<file path="config.mk">
export PLATFORM = ihp-sg13g2
export DESIGN_NAME = vga_frame_fetcher
export DESIGN_NICKNAME = d
export VERILOG_FILES = /design/src/rtl/vga_frame_fetcher_pkg.sv /design/src/rtl/vga_frame_fetcher_vsync_edge_sync.sv /design/src/rtl/vga_frame_fetcher.sv
export SDC_FILE = /design/constraint.sdc
export NUM_CORES = 1
export LEC_CHECK = 0
export ABC_CLOCK_PERIOD_IN_PS = 1350
export BUFFER_PORTS_ARGS = -buffer_cell sg13g2_buf_4
export CAP_MARGIN = 20
export CORE_MARGIN = 17
export CORE_UTILIZATION = 49
export CTS_CLUSTER_SIZE = 8
export DETAILED_ROUTE_END_ITERATION = 16
export MAX_ROUTING_LAYER = Metal4
export PLACE_DENSITY_LB_ADDON = 0.15
export SLEW_MARGIN = 0
export SYNTH_ARGS = -nofsm -noshare
export SYNTH_HDL_FRONTEND = slang
export SYNTH_SLANG_ARGS = --single-unit
</file>
<file path="constraint.sdc">
create_clock -name clk75 -period 1.35 [get_ports clk75]
set_input_delay 0.135 -clock clk75 [delete_from_list [all_inputs] [get_ports clk75]]
set_output_delay 0.135 -clock clk75 [all_outputs]
set_load 0.02 [all_outputs]
</file>
<file path="src/rtl/vga_frame_fetcher_pkg.sv">
`default_nettype none
// ============================================================================
// Module   : vga_frame_fetcher_pkg
// Summary  : Shared state encoding and constants for the VGA frame fetcher.
// Revision : 1.0 - initial release
// ============================================================================
package vga_frame_fetcher_pkg;

   typedef enum logic [1:0] {
      ST_IDLE  = 2'd0,
      ST_CHECK = 2'd1,
      ST_REQ   = 2'd2,
      ST_DATA  = 2'd3
   } fetch_state_t;

   localparam int c_FIFO_DEPTH   = 64;
   localparam int c_DEF_H_RES    = 640;
   localparam int c_DEF_V_RES    = 480;
   localparam int c_FRAME_PIXELS = c_DEF_H_RES * c_DEF_V_RES;

   function automatic int frame_pixels(input int h_res, input int v_res);
      return h_res * v_res;
   endfunction

endpackage
`default_nettype wire

</file>
<file path="src/rtl/vga_frame_fetcher_vsync_edge_sync.sv">
`default_nettype none
// ============================================================================
// Module   : vsync_edge_sync
// Summary  : 2-flop synchronizer for the raw VGA vsync plus falling-edge
//            detect; only built when FETCH_VSYNC_RESYNC_EN is defined.
// Revision : 1.0 - initial release
// ============================================================================
`ifdef FETCH_VSYNC_RESYNC_EN
module vsync_edge_sync (
   input  logic clk75,
   input  logic reset,
   input  logic vs_async,
   output logic vs_fall
);

   logic [1:0] r_sync;
   logic       r_prev;

   // Idle-high reset so releasing reset never looks like a falling edge.
   always_ff @(posedge clk75 or negedge reset) begin
      if (!reset) begin
         r_sync <= 2'b11;
         r_prev <= 1'b1;
      end else begin
         r_sync <= {r_sync[0], vs_async};
         r_prev <= r_sync[1];
      end
   end

   assign vs_fall = r_prev & ~r_sync[1];

endmodule
`endif
`default_nettype wire

</file>
<file path="src/rtl/vga_frame_fetcher.sv">
`default_nettype none
// ============================================================================
// Module   : vga_frame_fetcher
// Summary  : Burst-reads the framebuffer from SDRAM and feeds the VGA pixel
//            FIFO. Optional vsync resync: FETCH_VSYNC_RESYNC_EN.
// Revision : 1.0 - initial release
// ============================================================================
module vga_frame_fetcher
   import vga_frame_fetcher_pkg::*;
#(
   parameter int H_RES       = 640,
   parameter int V_RES       = 480,
   parameter int BURST_LEN   = 8,
   parameter int ADDR_W      = 22,
   parameter int BASE_ADDR   = 0,
   parameter int FIFO_MARGIN = 2
) (
   input  logic              clk75,
   input  logic              reset,
`ifdef FETCH_VSYNC_RESYNC_EN
   input  logic              vga_vs,
`endif
   input  logic              enable,
   input  logic [6:0]        freeslots,
   output logic              rd_req,
   output logic [ADDR_W-1:0] rd_addr,
   input  logic              rd_ack,
   input  logic              rd_valid,
   input  logic [31:0]       rd_data,
   output logic              wr_en,
   output logic [23:0]       data_bgr,
   output logic              frame_done,
   output logic              overrun
);

   localparam int              c_FRAME     = frame_pixels(H_RES, V_RES);
   localparam int              c_PIX_W     = (c_FRAME > 1) ? $clog2(c_FRAME) : 1;
   localparam int              c_BEAT_W    = (BURST_LEN > 1) ? $clog2(BURST_LEN) : 1;
   localparam logic [c_PIX_W-1:0]  c_PIX_LAST  = c_PIX_W'(c_FRAME - BURST_LEN);
   localparam logic [c_PIX_W-1:0]  c_PIX_STEP  = c_PIX_W'(BURST_LEN);
   localparam logic [ADDR_W-1:0]   c_ADDR_STEP = ADDR_W'(BURST_LEN);
   localparam logic [ADDR_W-1:0]   c_BASE      = ADDR_W'(BASE_ADDR);
   localparam logic [c_BEAT_W-1:0] c_BEAT_LAST = c_BEAT_W'(BURST_LEN - 1);
   localparam logic [7:0]          c_THRESH    = 8'(BURST_LEN + FIFO_MARGIN);

   fetch_state_t        r_state;
   fetch_state_t        w_state_nxt;
   logic [c_PIX_W-1:0]  r_pix;
   logic [c_BEAT_W-1:0] r_beat;
   logic [ADDR_W-1:0]   r_addr;
   logic                r_rd_req;
   logic                r_wr_en;
   logic [23:0]         r_data;
   logic                r_frame_done;
   logic                r_overrun;

   logic w_slots_ok;
   logic w_in_data;
   logic w_last_beat;
   logic w_frame_end;
   logic w_enter_check;
   logic w_resync_now;
   logic w_unused_hi;

   assign w_unused_hi   = ^rd_data[31:24];
   assign w_slots_ok    = {1'b0, freeslots} >= c_THRESH;
   assign w_in_data     = (r_state == ST_DATA);
   assign w_last_beat   = w_in_data && rd_valid && (r_beat == c_BEAT_LAST);
   assign w_frame_end   = w_last_beat && (r_pix == c_PIX_LAST);
   assign w_enter_check = (w_state_nxt == ST_CHECK) && (r_state != ST_CHECK);

`ifdef FETCH_VSYNC_RESYNC_EN
   logic w_vs_fall;
   logic r_resync_pend;

   vsync_edge_sync u_vsync_edge_sync (
      .clk75    (clk75),
      .reset    (reset),
      .vs_async (vga_vs),
      .vs_fall  (w_vs_fall)
   );

   // A fall coinciding with CHECK entry is consumed immediately.
   assign w_resync_now = w_enter_check && (r_resync_pend || w_vs_fall);

   always_ff @(posedge clk75 or negedge reset) begin
      if (!reset) begin
         r_resync_pend <= 1'b0;
      end else begin
         r_resync_pend <= (r_resync_pend || w_vs_fall) && !w_resync_now;
      end
   end
`else
   assign w_resync_now = 1'b0;
`endif

   always_ff @(posedge clk75 or negedge reset) begin
      if (!reset) begin
         r_state <= ST_IDLE;
      end else begin
         r_state <= w_state_nxt;
      end
   end

   always_comb begin
      w_state_nxt = r_state;
      case (r_state)
         ST_IDLE: begin
            if (enable) w_state_nxt = ST_CHECK;
         end
         ST_CHECK: begin
            if (!enable)         w_state_nxt = ST_IDLE;
            else if (w_slots_ok) w_state_nxt = ST_REQ;
         end
         ST_REQ: begin
            if (rd_ack) w_state_nxt = ST_DATA;
         end
         ST_DATA: begin
            if (w_last_beat) w_state_nxt = enable ? ST_CHECK : ST_IDLE;
         end
         default: w_state_nxt = ST_IDLE;
      endcase
   end

   always_ff @(posedge clk75 or negedge reset) begin
      if (!reset) begin
         r_rd_req     <= 1'b0;
         r_addr       <= c_BASE;
         r_pix        <= '0;
         r_beat       <= '0;
         r_wr_en      <= 1'b0;
         r_data       <= 24'd0;
         r_frame_done <= 1'b0;
         r_overrun    <= 1'b0;
      end else begin
         r_wr_en      <= w_in_data && rd_valid;
         r_frame_done <= w_frame_end;

         if (w_in_data && rd_valid) r_data <= rd_data[23:0];

         // Beats arriving with no burst in flight are dropped and flagged.
         if (rd_valid && !w_in_data) r_overrun <= 1'b1;

         if (r_state == ST_CHECK && w_state_nxt == ST_REQ) r_rd_req <= 1'b1;
         else if (r_state == ST_REQ && rd_ack)             r_rd_req <= 1'b0;

         if (r_state == ST_REQ && rd_ack)  r_beat <= '0;
         else if (w_in_data && rd_valid)   r_beat <= r_beat + 1'b1;

         if (w_resync_now) begin
            r_addr <= c_BASE;
            r_pix  <= '0;
         end else if (w_frame_end) begin
            r_addr <= c_BASE;
            r_pix  <= '0;
         end else if (w_last_beat) begin
            r_addr <= r_addr + c_ADDR_STEP;
            r_pix  <= r_pix + c_PIX_STEP;
         end
      end
   end

   assign rd_req     = r_rd_req;
   assign rd_addr    = r_addr;
   assign wr_en      = r_wr_en;
   assign data_bgr   = r_data;
   assign frame_done = r_frame_done;
   assign overrun    = r_overrun;

endmodule
`default_nettype wire

</file>
==> results.yml, run 1 <==
run_status:
  outcome: "complete, but fails checks"
  violations: "max-fanout violations"
placement:
  dpl_worst_slack_ns: 0.0850
  dp_hpwl_microns: 8310
  dp.cells: 379
  place_congestion: 0.687
  portBuffers: 81
detailed_routing:
  viasPerCell: 5.80
  ant_nets: 0
  vias: 2523
  drcViolationCount: 0
  drt-pass1-iter-count: 4
  wl_metal4_microns: 107
  wl_metal3_microns: 4470
  drt-total-wl_microns: 11100
  wl_metal2_microns: 6560
  routedWlPerCell_microns: 25.6
  drtIter0Drc: 184
clock_tree:
  cts_root_buffer: "buf_4"
  cts_max_path_buffers: 2
  post-cts-setup-buffers: 0
  cts_max_level: 4
  cts_buffers: 17
  cts_tree: "done"
  path_clk_slew_ns: 0.03
  cts.sink_count: 68
  clk_latency_ns: 0.33
timing:
  period_share_pct: 94.3
  worst_pin_slew_ns: 0.252
  rsz0062_at_grt: "true"
  setup_viol: 0
  finalMaxSlewViolations: 0
  relSlewSlack_pct: 89.9
  max_freq_mhz: 786
  drv_fanout: 1
  post-route-min-period_ns: 1.27
  worst_slack_ns: 0.0770
  hold_viol: 0
  skew_ns: 0.00256
synthesis:
  synth_most_common_cell: "dfrbpq_1"
  netlist.area_leader.share_pct: 58.6
  yosys.area.top_type: "dfrbpq_1"
  syn_area_sq_mm: 0.00568
  synthFlopType: "dfrbpq_1"
  syn_inst: 274
  synth_area_leaders: "dfrbpq_1, mux2_1, xnor2_1"
  ys_seq_elements: 68
  synth.distinct_cells: 31
  yosysWarnings: 1
  syn_area_per_cell_sq_um: 20.7
  seq_area_frac_synth_pct: 58.6
  synth_common_cells: "dfrbpq_1, mux2_1, xnor2_1"
floorplan:
  tap_cells: 0
  fp-row-count: 27
  io-pin-count: 94
  die_area_sq_mm: 0.0201
  die_w_microns: 142
  die_h_microns: 142
  start_util_pct: 52.0
  core_area_sq_mm: 0.0109
worst_setup_path:
  path_buf_inv: 2
  critical_path_class: "flop to flop"
  cp_top_family: "simple AND/OR/NAND/NOR gates"
  r2r.worst_path.cells: 6
  rrSetupSlack_ns: 0.08
  cp_data_arrival_time_ns: 1.48
  endpoint_kind: "flop"
  critPathLaunchType: "flop"
  r2r_end: "rd_addr[17]"
  crit_fanout: 7
  max_stage_delay_ns: 0.26
  cp_cell_sequence: "nand4_1 > buf_1 > or4_1 > nor3_2 > buf_4 > a21oi_1"
  critPathSlowestCell: "or4_1"
  worstPathRequired_ns: 1.56
  r2r-start: "r_beat[0]"
final_layout:
  fillers: 462
  diodes: 0
  area_growth_syn_to_layout_pct: 39.8
  nets: 469
  utilization_pct: 72.7
  register_area_sq_mm: 0.00333
  drive_gt1_share_pct: 27.4
  multi_input_area_sq_mm: 0.00220
  final_cells: 435
job:
  drv_cap: 0
global_routing:
  grt_pass1_vias: 2659
  gr-total-overflow: 0
  grt_usage_pct: 11.2
  grt_max_degree: 17
  grt_first_pass_wirelength_microns: 17800
  antenna_found_initial: 0
min_path:
  hp-class: "input pin to flop"
  hold_end: "r_state[0]"
  holdCritStartpoint: "rd_ack"
  min_path_cells: 4
power_and_ir_drop:
  vdd.ir_drop.worst_mv: 7.56
  power_density_mw_per_mm2: 815
  power_leakage_nw: 256
[area by class of cell]
class	count	share of cell area, %
Clock buffer	17	4.93
Clock inverter	12	0.822
Inverter	9	0.617
Multi-Input combinational cell	184	27.7
Sequential cell	68	41.9
Tie cell	3	0.274
Timing Repair Buffer	142	23.7
[per-stage QoR]
step	setup TNS (ns)	cell area (sq um)	hold WS (ns)	power [W]
detailed placement	0	7030	0.276	0.00496
floorplan	0	5700	0.232	0.00421
finish	0	7940	0.0371	0.00647
CTS	0	7860	0.000158	0.00649
global route	-0.0101	7940	0.0335	0.00672
global placement	0	7030	0.275	0.00491
[repair_timing]
item                                    in CTS  in global routing
hold buffers                                23                  4
gates resized for setup                      0                  3
endpoints found under the setup margin       0                 15
hold endpoints to repair                    23                  5
[tightest hold or removal path: cells and delay by family]
| family | cells | cell delay, ns |
|---|---|---|
| buffers and inverters | 1 | 0.06 |
| AND/OR/NAND/NOR | 1 | 0.07 |
| AO/OA/AOI/OAI | 2 | 0.07 |
[per-layer routing]
layer / track usage, % / share of wire [%] / vias up
Metal5: - / 0 / -
Metal4: 0 / 0.96 / 0
Metal3: 11.3 / 40 / 27
Metal2: 22.4 / 59 / 1150
Metal1: - / - / 1346
[registers in the layout (all words and copies together), names as in the netlist]
name	count
data_bgr	24
rd_addr	19
r_pix	16
r_beat	3
r_state	2
frame_done	1
overrun	1
rd_req	1
wr_en	1
[cell families (layout without fill, tap and decap cells)]
logic type,after synthesis,count (layout),synth area share [%]
simple gates,101,101,18.8
flops,68,68,58.6
compound gates,37,37,6.45
mux,24,24,7.66
xor+xnor,22,22,5.62
buf+inv,21,180,2.68
other cells,1,3,0.128
[power breakdown]
group / total, W / switching (W) / internal (W)
registers: 0.00357 / 0.000207 / 0.00336
clock network: 0.00149 / 0.000568 / 0.000919
logic: 0.00142 / 0.000628 / 0.000789
[layout by cell type (no fill, tap or decap), types with 4 or more instances in the layout]
| cell type | synthesis | routed |
|---|---|---|
| dlygate4sd3_1 | 0 | 27 |
| buf_2 | 0 | 4 |
| a21oi_1 | 13 | 13 |
| nand2b_1 | 5 | 5 |
| dfrbpq_1 | 68 | 68 |
| nor2_1 | 7 | 7 |
| buf_1 | 11 | 28 |
| nand3_1 | 12 | 12 |
| xor2_1 | 4 | 4 |
| nor2_2 | 7 | 7 |
| xnor2_1 | 18 | 18 |
| nand4_1 | 17 | 17 |
| o21ai_1 | 17 | 17 |
| nand2_1 | 13 | 13 |
| buf_4 | 0 | 84 |
| buf_8 | 1 | 16 |
| and4_1 | 8 | 8 |
| or3_1 | 6 | 6 |
| and2_1 | 5 | 5 |
| inv_1 | 9 | 21 |
| mux2_1 | 24 | 24 |
| a21o_1 | 4 | 4 |
| or4_1 | 4 | 4 |
[worst max path at each step]
stage                        to  slack (ns)  cells after the start  startpoint
floorplan             r_pix[13]        0.13                      5   r_beat[2]
global placement    rd_addr[18]        0.11                      6   r_beat[0]
detailed placement  rd_addr[10]        0.09                      6   r_beat[0]
CTS                 rd_addr[10]        0.07                      6   r_beat[0]
global route        rd_addr[17]      -0.006                      6   r_beat[0]
finish              rd_addr[17]        0.08                      6   r_beat[0]
Power figures use the tool's default switching activity.
==> inputs of run 2 (changes only) <==
ABC_CLOCK_PERIOD_IN_PS = 1100   (was 1350)
CORE_UTILIZATION = 48   (was 49)
clock period = 1.1 ns   (was 1.35 ns; I/O delays follow)
==> run 2 against run 1 <==
- the flow finishes with violations (max-fanout violations, negative setup slack)
- clock power rose by 26%
- critical endpoint is now rd_addr[10]
- global-route usage is 0.31 points higher
- combinational power is 32% higher
- die area grew 1.6%
- sequential share of layout area fell by 2.6 points
- final cell count is 9.7% higher
- register-to-register slack got worse by 0.09 ns
- non-clock buffer count is 39 higher
- critical path type unchanged
- sequential power increased by 22%
- power grew 25%
- core utilization increased by 1.4 points
==> results.yml, run 2 (same netlist as run 1, synthesis figures left out) <==
power_and_ir_drop:
  clkPwrFrac_pct: 23.1
  p_seq_share_pct: 53.8
  p_sw_w: 0.00175
  power_density_mw_per_mm2: 951
  p_int_w: 0.00634
  power.total_w: 0.00809
  pwr-share-comb_pct: 23.1
  vdd.ir_drop.worst_mv: 11.2
  swShare_pct: 21.6
  power_leakage_nw: 264
worst_setup_path:
  critPathLaunchType: "flop"
  max_stage_delay_ns: 0.21
  r2r-start: "r_beat[1]"
  critical_path_class: "flop to flop"
  crit_path_start: "r_beat[1]"
  cp_cell_sequence: "nand4_1 > buf_4 > or4_1 > nor3_2 > buf_8 > buf_16 > a21oi_2"
  worstPathRequired_ns: 1.31
  endpoint_kind: "flop"
  critPathSlowestCell: "or4_1"
  crit_fanout: 8
  r2r.worst_path.cells: 7
  cp_data_arrival_time_ns: 1.33
timing:
  period_share_pct: 102
  post-route-min-period_ns: 1.12
  drv_fanout: 1
  worst_slack_ns: -0.0171
  relSlewSlack_pct: 91.4
  worst_pin_slew_ns: 0.216
  finalMaxSlewViolations: 0
  setup_viol: 8
  skew_ns: 0.00693
  rsz0062_at_grt: "true"
  hold_viol: 0
  max_freq_mhz: 895
detailed_routing:
  drtIter0Drc: 123
  wl_metal4_microns: 111
  wl_metal3_microns: 4680
  wl_metal2_microns: 7090
  vias: 2636
  drt-pass1-iter-count: 4
  drt-total-wl_microns: 11900
  routedWlPerCell_microns: 24.9
  ant_nets: 0
  drcViolationCount: 0
  viasPerCell: 5.53
final_layout:
  final_cell_area_sq_mm: 0.00851
  largest_register_ff_count: 24
  utilization_pct: 74.1
  layout_commonest_cell: "buf_4"
  fillers: 481
  mostFrequentLayoutCells: "buf_4, dfrbpq_1, buf_1, dlygate4sd3_1, mux2_1"
  register_area_sq_mm: 0.00334
  multi_input_area_sq_mm: 0.00226
  area_growth_syn_to_layout_pct: 49.8
  nets: 508
  diodes: 0
  drive_gt1_share_pct: 32.5
clock_tree:
  cts_max_level: 4
  cts_max_path_buffers: 2
  path_clk_slew_ns: 0.03
  clk_latency_ns: 0.33
  cts_tree: "done"
  cts.sink_count: 68
  cts_buffers: 17
  cts_root_buffer: "buf_4"
job:
  drv_cap: 0
placement:
  placed_cell_area_sq_mm: 0.00736
  portBuffers: 81
  place_congestion: 0.637
  dp_hpwl_microns: 8580
min_path:
  hp-class: "input pin to flop"
  holdCritStartpoint: "rd_ack"
  min_path_cells: 4
floorplan:
  io-pin-count: 94
  start_util_pct: 49.5
  tap_cells: 0
  die_w_microns: 143
  die_area_sq_mm: 0.0204
  die_h_microns: 143
  fp-row-count: 28
  core_area_sq_mm: 0.0115
global_routing:
  gr-total-overflow: 0
  grt_max_degree: 17
  grt_pass1_vias: 2847
  antenna_found_initial: 0
  grt_usage_pct: 11.5
  grt_first_pass_wirelength_microns: 18700
run_status:
  outcome: "complete, but fails checks"
  violations: "max-fanout violations, negative setup slack"
==> run 2: cell count changes in the layout (fill, tap and decap cells not counted), moves of 2 or more <==
cell,change
a21oi_1,-8
a21oi_2,+8
buf_1,+24
buf_4,+5
buf_8,+4
dfrbpq_2,+7
dfrbpq_1,-7
buf_16,+2
buf_2,+7
==> run 2: final timing paths <==
| path | endpoint | slack [ns] |
|---|---|---|
| worst min-delay path | r_state[0] | 0.02 |
| max in group asynchronous | data_bgr[11] | 0.36 |
| worst max-delay path | rd_addr[10] | -0.02 |
| worst max register to register | rd_addr[10] | -0.02 |
| worst min register to register | overrun | 0.29 |
| min in group asynchronous | r_pix[7] | 0.36 |
==> run 2: power groups by stage <==
stage	clock network, W	logic (W)	registers (W)
after global placement	0	0.00177	0.00437
after global routing	0.00203	0.00199	0.00439
after CTS	0.00191	0.00187	0.00435
after floorplan	0	0.000533	0.00465
after detailed placement	0	0.00180	0.00438
final	0.00187	0.00187	0.00435
==> run 2: timing repair <==
item                                    in CTS  in global routing
gates resized for setup                      7                 16
endpoints found under the setup margin      20                 33
hold buffers                                27                  0
setup buffers                                4                  4
endpoints found under the hold margin       28                  0
pin swaps                                    4                 15
gates cloned                                 0                  0
==> run 2: cell type report <==
class	count	area share, %
Multi-Input combinational cell	184	26.5
Clock buffer	20	4.86
Clock inverter	12	0.767
Tie cell	3	0.256
Timing Repair Buffer	181	27.7
Inverter	9	0.576
Sequential cell	68	39.3
==> run 2: through the flow <==
step / std cells / hold slack, ns / setup slack, ns / TNS (ns)
6_report: 477 / 0.0155 / -0.0171 / -0.0537
3_3_place_gp: 411 / 0.279 / -0.0376 / -0.416
3_5_place_dp: 411 / 0.288 / -0.0932 / -1.32
5_1_grt: 477 / 0.00368 / -0.0937 / -1.46
4_1_cts: 474 / 0.00469 / -0.00543 / -0.0122
2_1_floorplan: 276 / 0.207 / -0.0953 / -0.920
==> run 2: critical path, delay by kind of cell (launching register included) <==
family,cells,cell delay [ns]
simple gates,3,0.46
compound gates,1,0.03
flops,1,0.19
buf+inv,3,0.32
==> run 2: routing by layer <==
metal / global-route usage, % / up-vias / part of all wire (%)
Metal1: - / 1427 / -
Metal2: 22.8 / 1179 / 60
Metal3: 11.7 / 30 / 39
Metal4: 0 / 0 / 0.93
Metal5: - / - / 0
==> inputs of run 3 (changes only) <==
SETUP_SLACK_MARGIN = 0.5   (was unset)
==> run 3 against run 2 <==
- the flow still finishes with violations (max-fanout violations, negative setup slack)
- worst setup slack worse by 0.019 ns
- core utilization up 10 points
- sequential cell count unchanged
- sequential share of layout area down 3.9 points
- global-route usage up 1.3 points
- clock skew down 0.00070 ns
- highest routed layer unchanged
==> results.yml, run 3 (same netlist as run 1, synthesis figures left out) <==
global_routing:
  grt_max_degree: 17
  grt_pass1_vias: 3074
  antenna_found_initial: 0
  use_metal3_pct: 13.3
  gr-total-overflow: 0
  grt_busiest_layer: "Metal2"
  grt_usage_pct: 12.8
  grtUsagemetal2_pct: 25.0
  grt_first_pass_wirelength_microns: 20900
  grt_use_metal4_pct: 0
timing:
  setup_viol: 17
  skew_ns: 0.00623
  relSlewSlack_pct: 90.4
  period_share_pct: 103
  rsz0062_at_grt: "true"
  post-route-min-period_ns: 1.14
  max_freq_mhz: 880
  hold_viol: 0
  worst_slack_ns: -0.0358
  drv_fanout: 1
  finalMaxSlewViolations: 0
  worst_pin_slew_ns: 0.241
floorplan:
  die_area_sq_mm: 0.0204
  tap_cells: 0
  start_util_pct: 49.5
  die_w_microns: 143
  core_area_sq_mm: 0.0115
  io-pin-count: 94
  die_h_microns: 143
  fp-row-count: 28
clock_tree:
  cts.sink_count: 68
  cts_tree: "done"
  cts_root_buffer: "buf_4"
  clk_latency_ns: 0.34
  cts_buffers: 17
  cts_max_path_buffers: 2
  cts_max_level: 4
  path_clk_slew_ns: 0.03
worst_setup_path:
  cp_cell_sequence: "nand4_1 > buf_4 > or4_1 > nor3_2 > buf_8 > nor4_1"
  r2r.worst_path.cells: 6
  max_stage_delay_ns: 0.19
  critPathLaunchType: "flop"
  critPathSlowestCell: "dfrbpq_2"
  crit_fanout: 8
  endpoint_kind: "flop"
  worst-path-stages: 6
  critical_path_class: "flop to flop"
  cp_data_arrival_time_ns: 1.35
  path_buf_inv: 2
  cp_top_family: "simple AND/OR/NAND/NOR gates"
  worstPathRequired_ns: 1.31
detailed_routing:
  drt-total-wl_microns: 14500
  viasPerCell: 5.73
  ant_nets: 0
  drcViolationCount: 0
  routedWlPerCell_microns: 27.6
  drtIter0Drc: 212
  vias: 3021
  drt-pass1-iter-count: 4
final_layout:
  largest_register_ff_count: 24
  area_growth_syn_to_layout_pct: 70.6
  multi_input_area_sq_mm: 0.00230
  utilization_pct: 84.4
  register_area_sq_mm: 0.00343
  fillers: 338
  layout_commonest_cell: "buf_1"
  nets: 558
  mostFrequentLayoutCells: "buf_1, buf_8, dfrbpq_2, buf_4, dlygate4sd3_1"
  diodes: 0
  drive_gt1_share_pct: 43.8
run_status:
  violations: "max-fanout violations, negative setup slack"
  outcome: "complete, but fails checks"
min_path:
  min_path_cells: 3
  hp-class: "input pin to flop"
power_and_ir_drop:
  vdd.ir_drop.worst_mv: 18.6
  power_density_mw_per_mm2: 957
  power.total_w: 0.00927
  power_leakage_nw: 238
placement:
  dp_hpwl_microns: 8380
  portBuffers: 81
  place_congestion: 0.645
  dpl_worst_slack_ns: -0.0312
job:
  drv_cap: 0
## run 3: changes by cell type in the layout (fill, tap and decap cells not counted), moves of 11 or more
cell | previous run | this run
buf_2 | 11 | 22
buf_4 | 89 | 39
dfrbpq_2 | 7 | 52
buf_8 | 20 | 72
dfrbpq_1 | 61 | 16
buf_1 | 52 | 85
## run 3: worst paths after layout
kind / startpoint / to / slack, ns
max in group asynchronous: reset / rd_addr[6] / 0.68
min in group asynchronous: reset / data_bgr[23] / 0.07
worst max-delay path: r_state[0] / r_pix[18] / -0.04
worst min register to register: r_pix[8] / r_pix[8] / 0.29
worst min-delay path: rd_valid / overrun / 0.06
worst max register to register: r_state[0] / r_pix[18] / -0.04
## run 3: where the power goes
group	internal [W]	switching, W
registers	0.00424	0.000335
clock network	0.00116	0.000756
logic	0.00179	0.000991
## run 3: worst reg2reg max path: cells and delay by family, from the launching register on
kind          cells  stage delay [ns]
simple gates      4             0.55
flops             1             0.19
buf+inv           2             0.27
## run 3: cell type report
type | instances | share of cell area (%)
Multi-Input combinational cell | 184 | 23.7
Inverter | 9 | 0.636
Clock inverter | 12 | 0.674
Sequential cell | 68 | 35.3
Timing Repair Buffer | 231 | 35.2
Tie cell | 3 | 0.225
Clock buffer | 20 | 4.27
## run 3: layer usage
layer   wire length [microns]  share of wire (%)
Metal5                      0                  0
Metal4                    517                3.6
Metal3                   5630                 39
Metal2                   8390                 58
## run 3: through the flow
stage | cell area (sq um) | setup TNS [ns] | hold WS, ns | instances
after floorplan | 5820 | -0.841 | 0.207 | 276
after global placement | 7370 | -0.126 | 0.277 | 413
after detailed placement | 7370 | -0.275 | 0.286 | 413
after CTS | 9350 | -0.000660 | 0.00554 | 503
after global routing | 9690 | -1.52 | 0.0455 | 527
final | 9690 | -0.350 | 0.0581 | 527
## run 3: repair_timing
action                     in CTS  in global routing
hold buffers                   26                  0
setup endpoints to repair     115                115
resized for setup             132                 27
setup buffers                  32                 24
hold endpoints to repair       26                  0
pin swaps                      13                 19
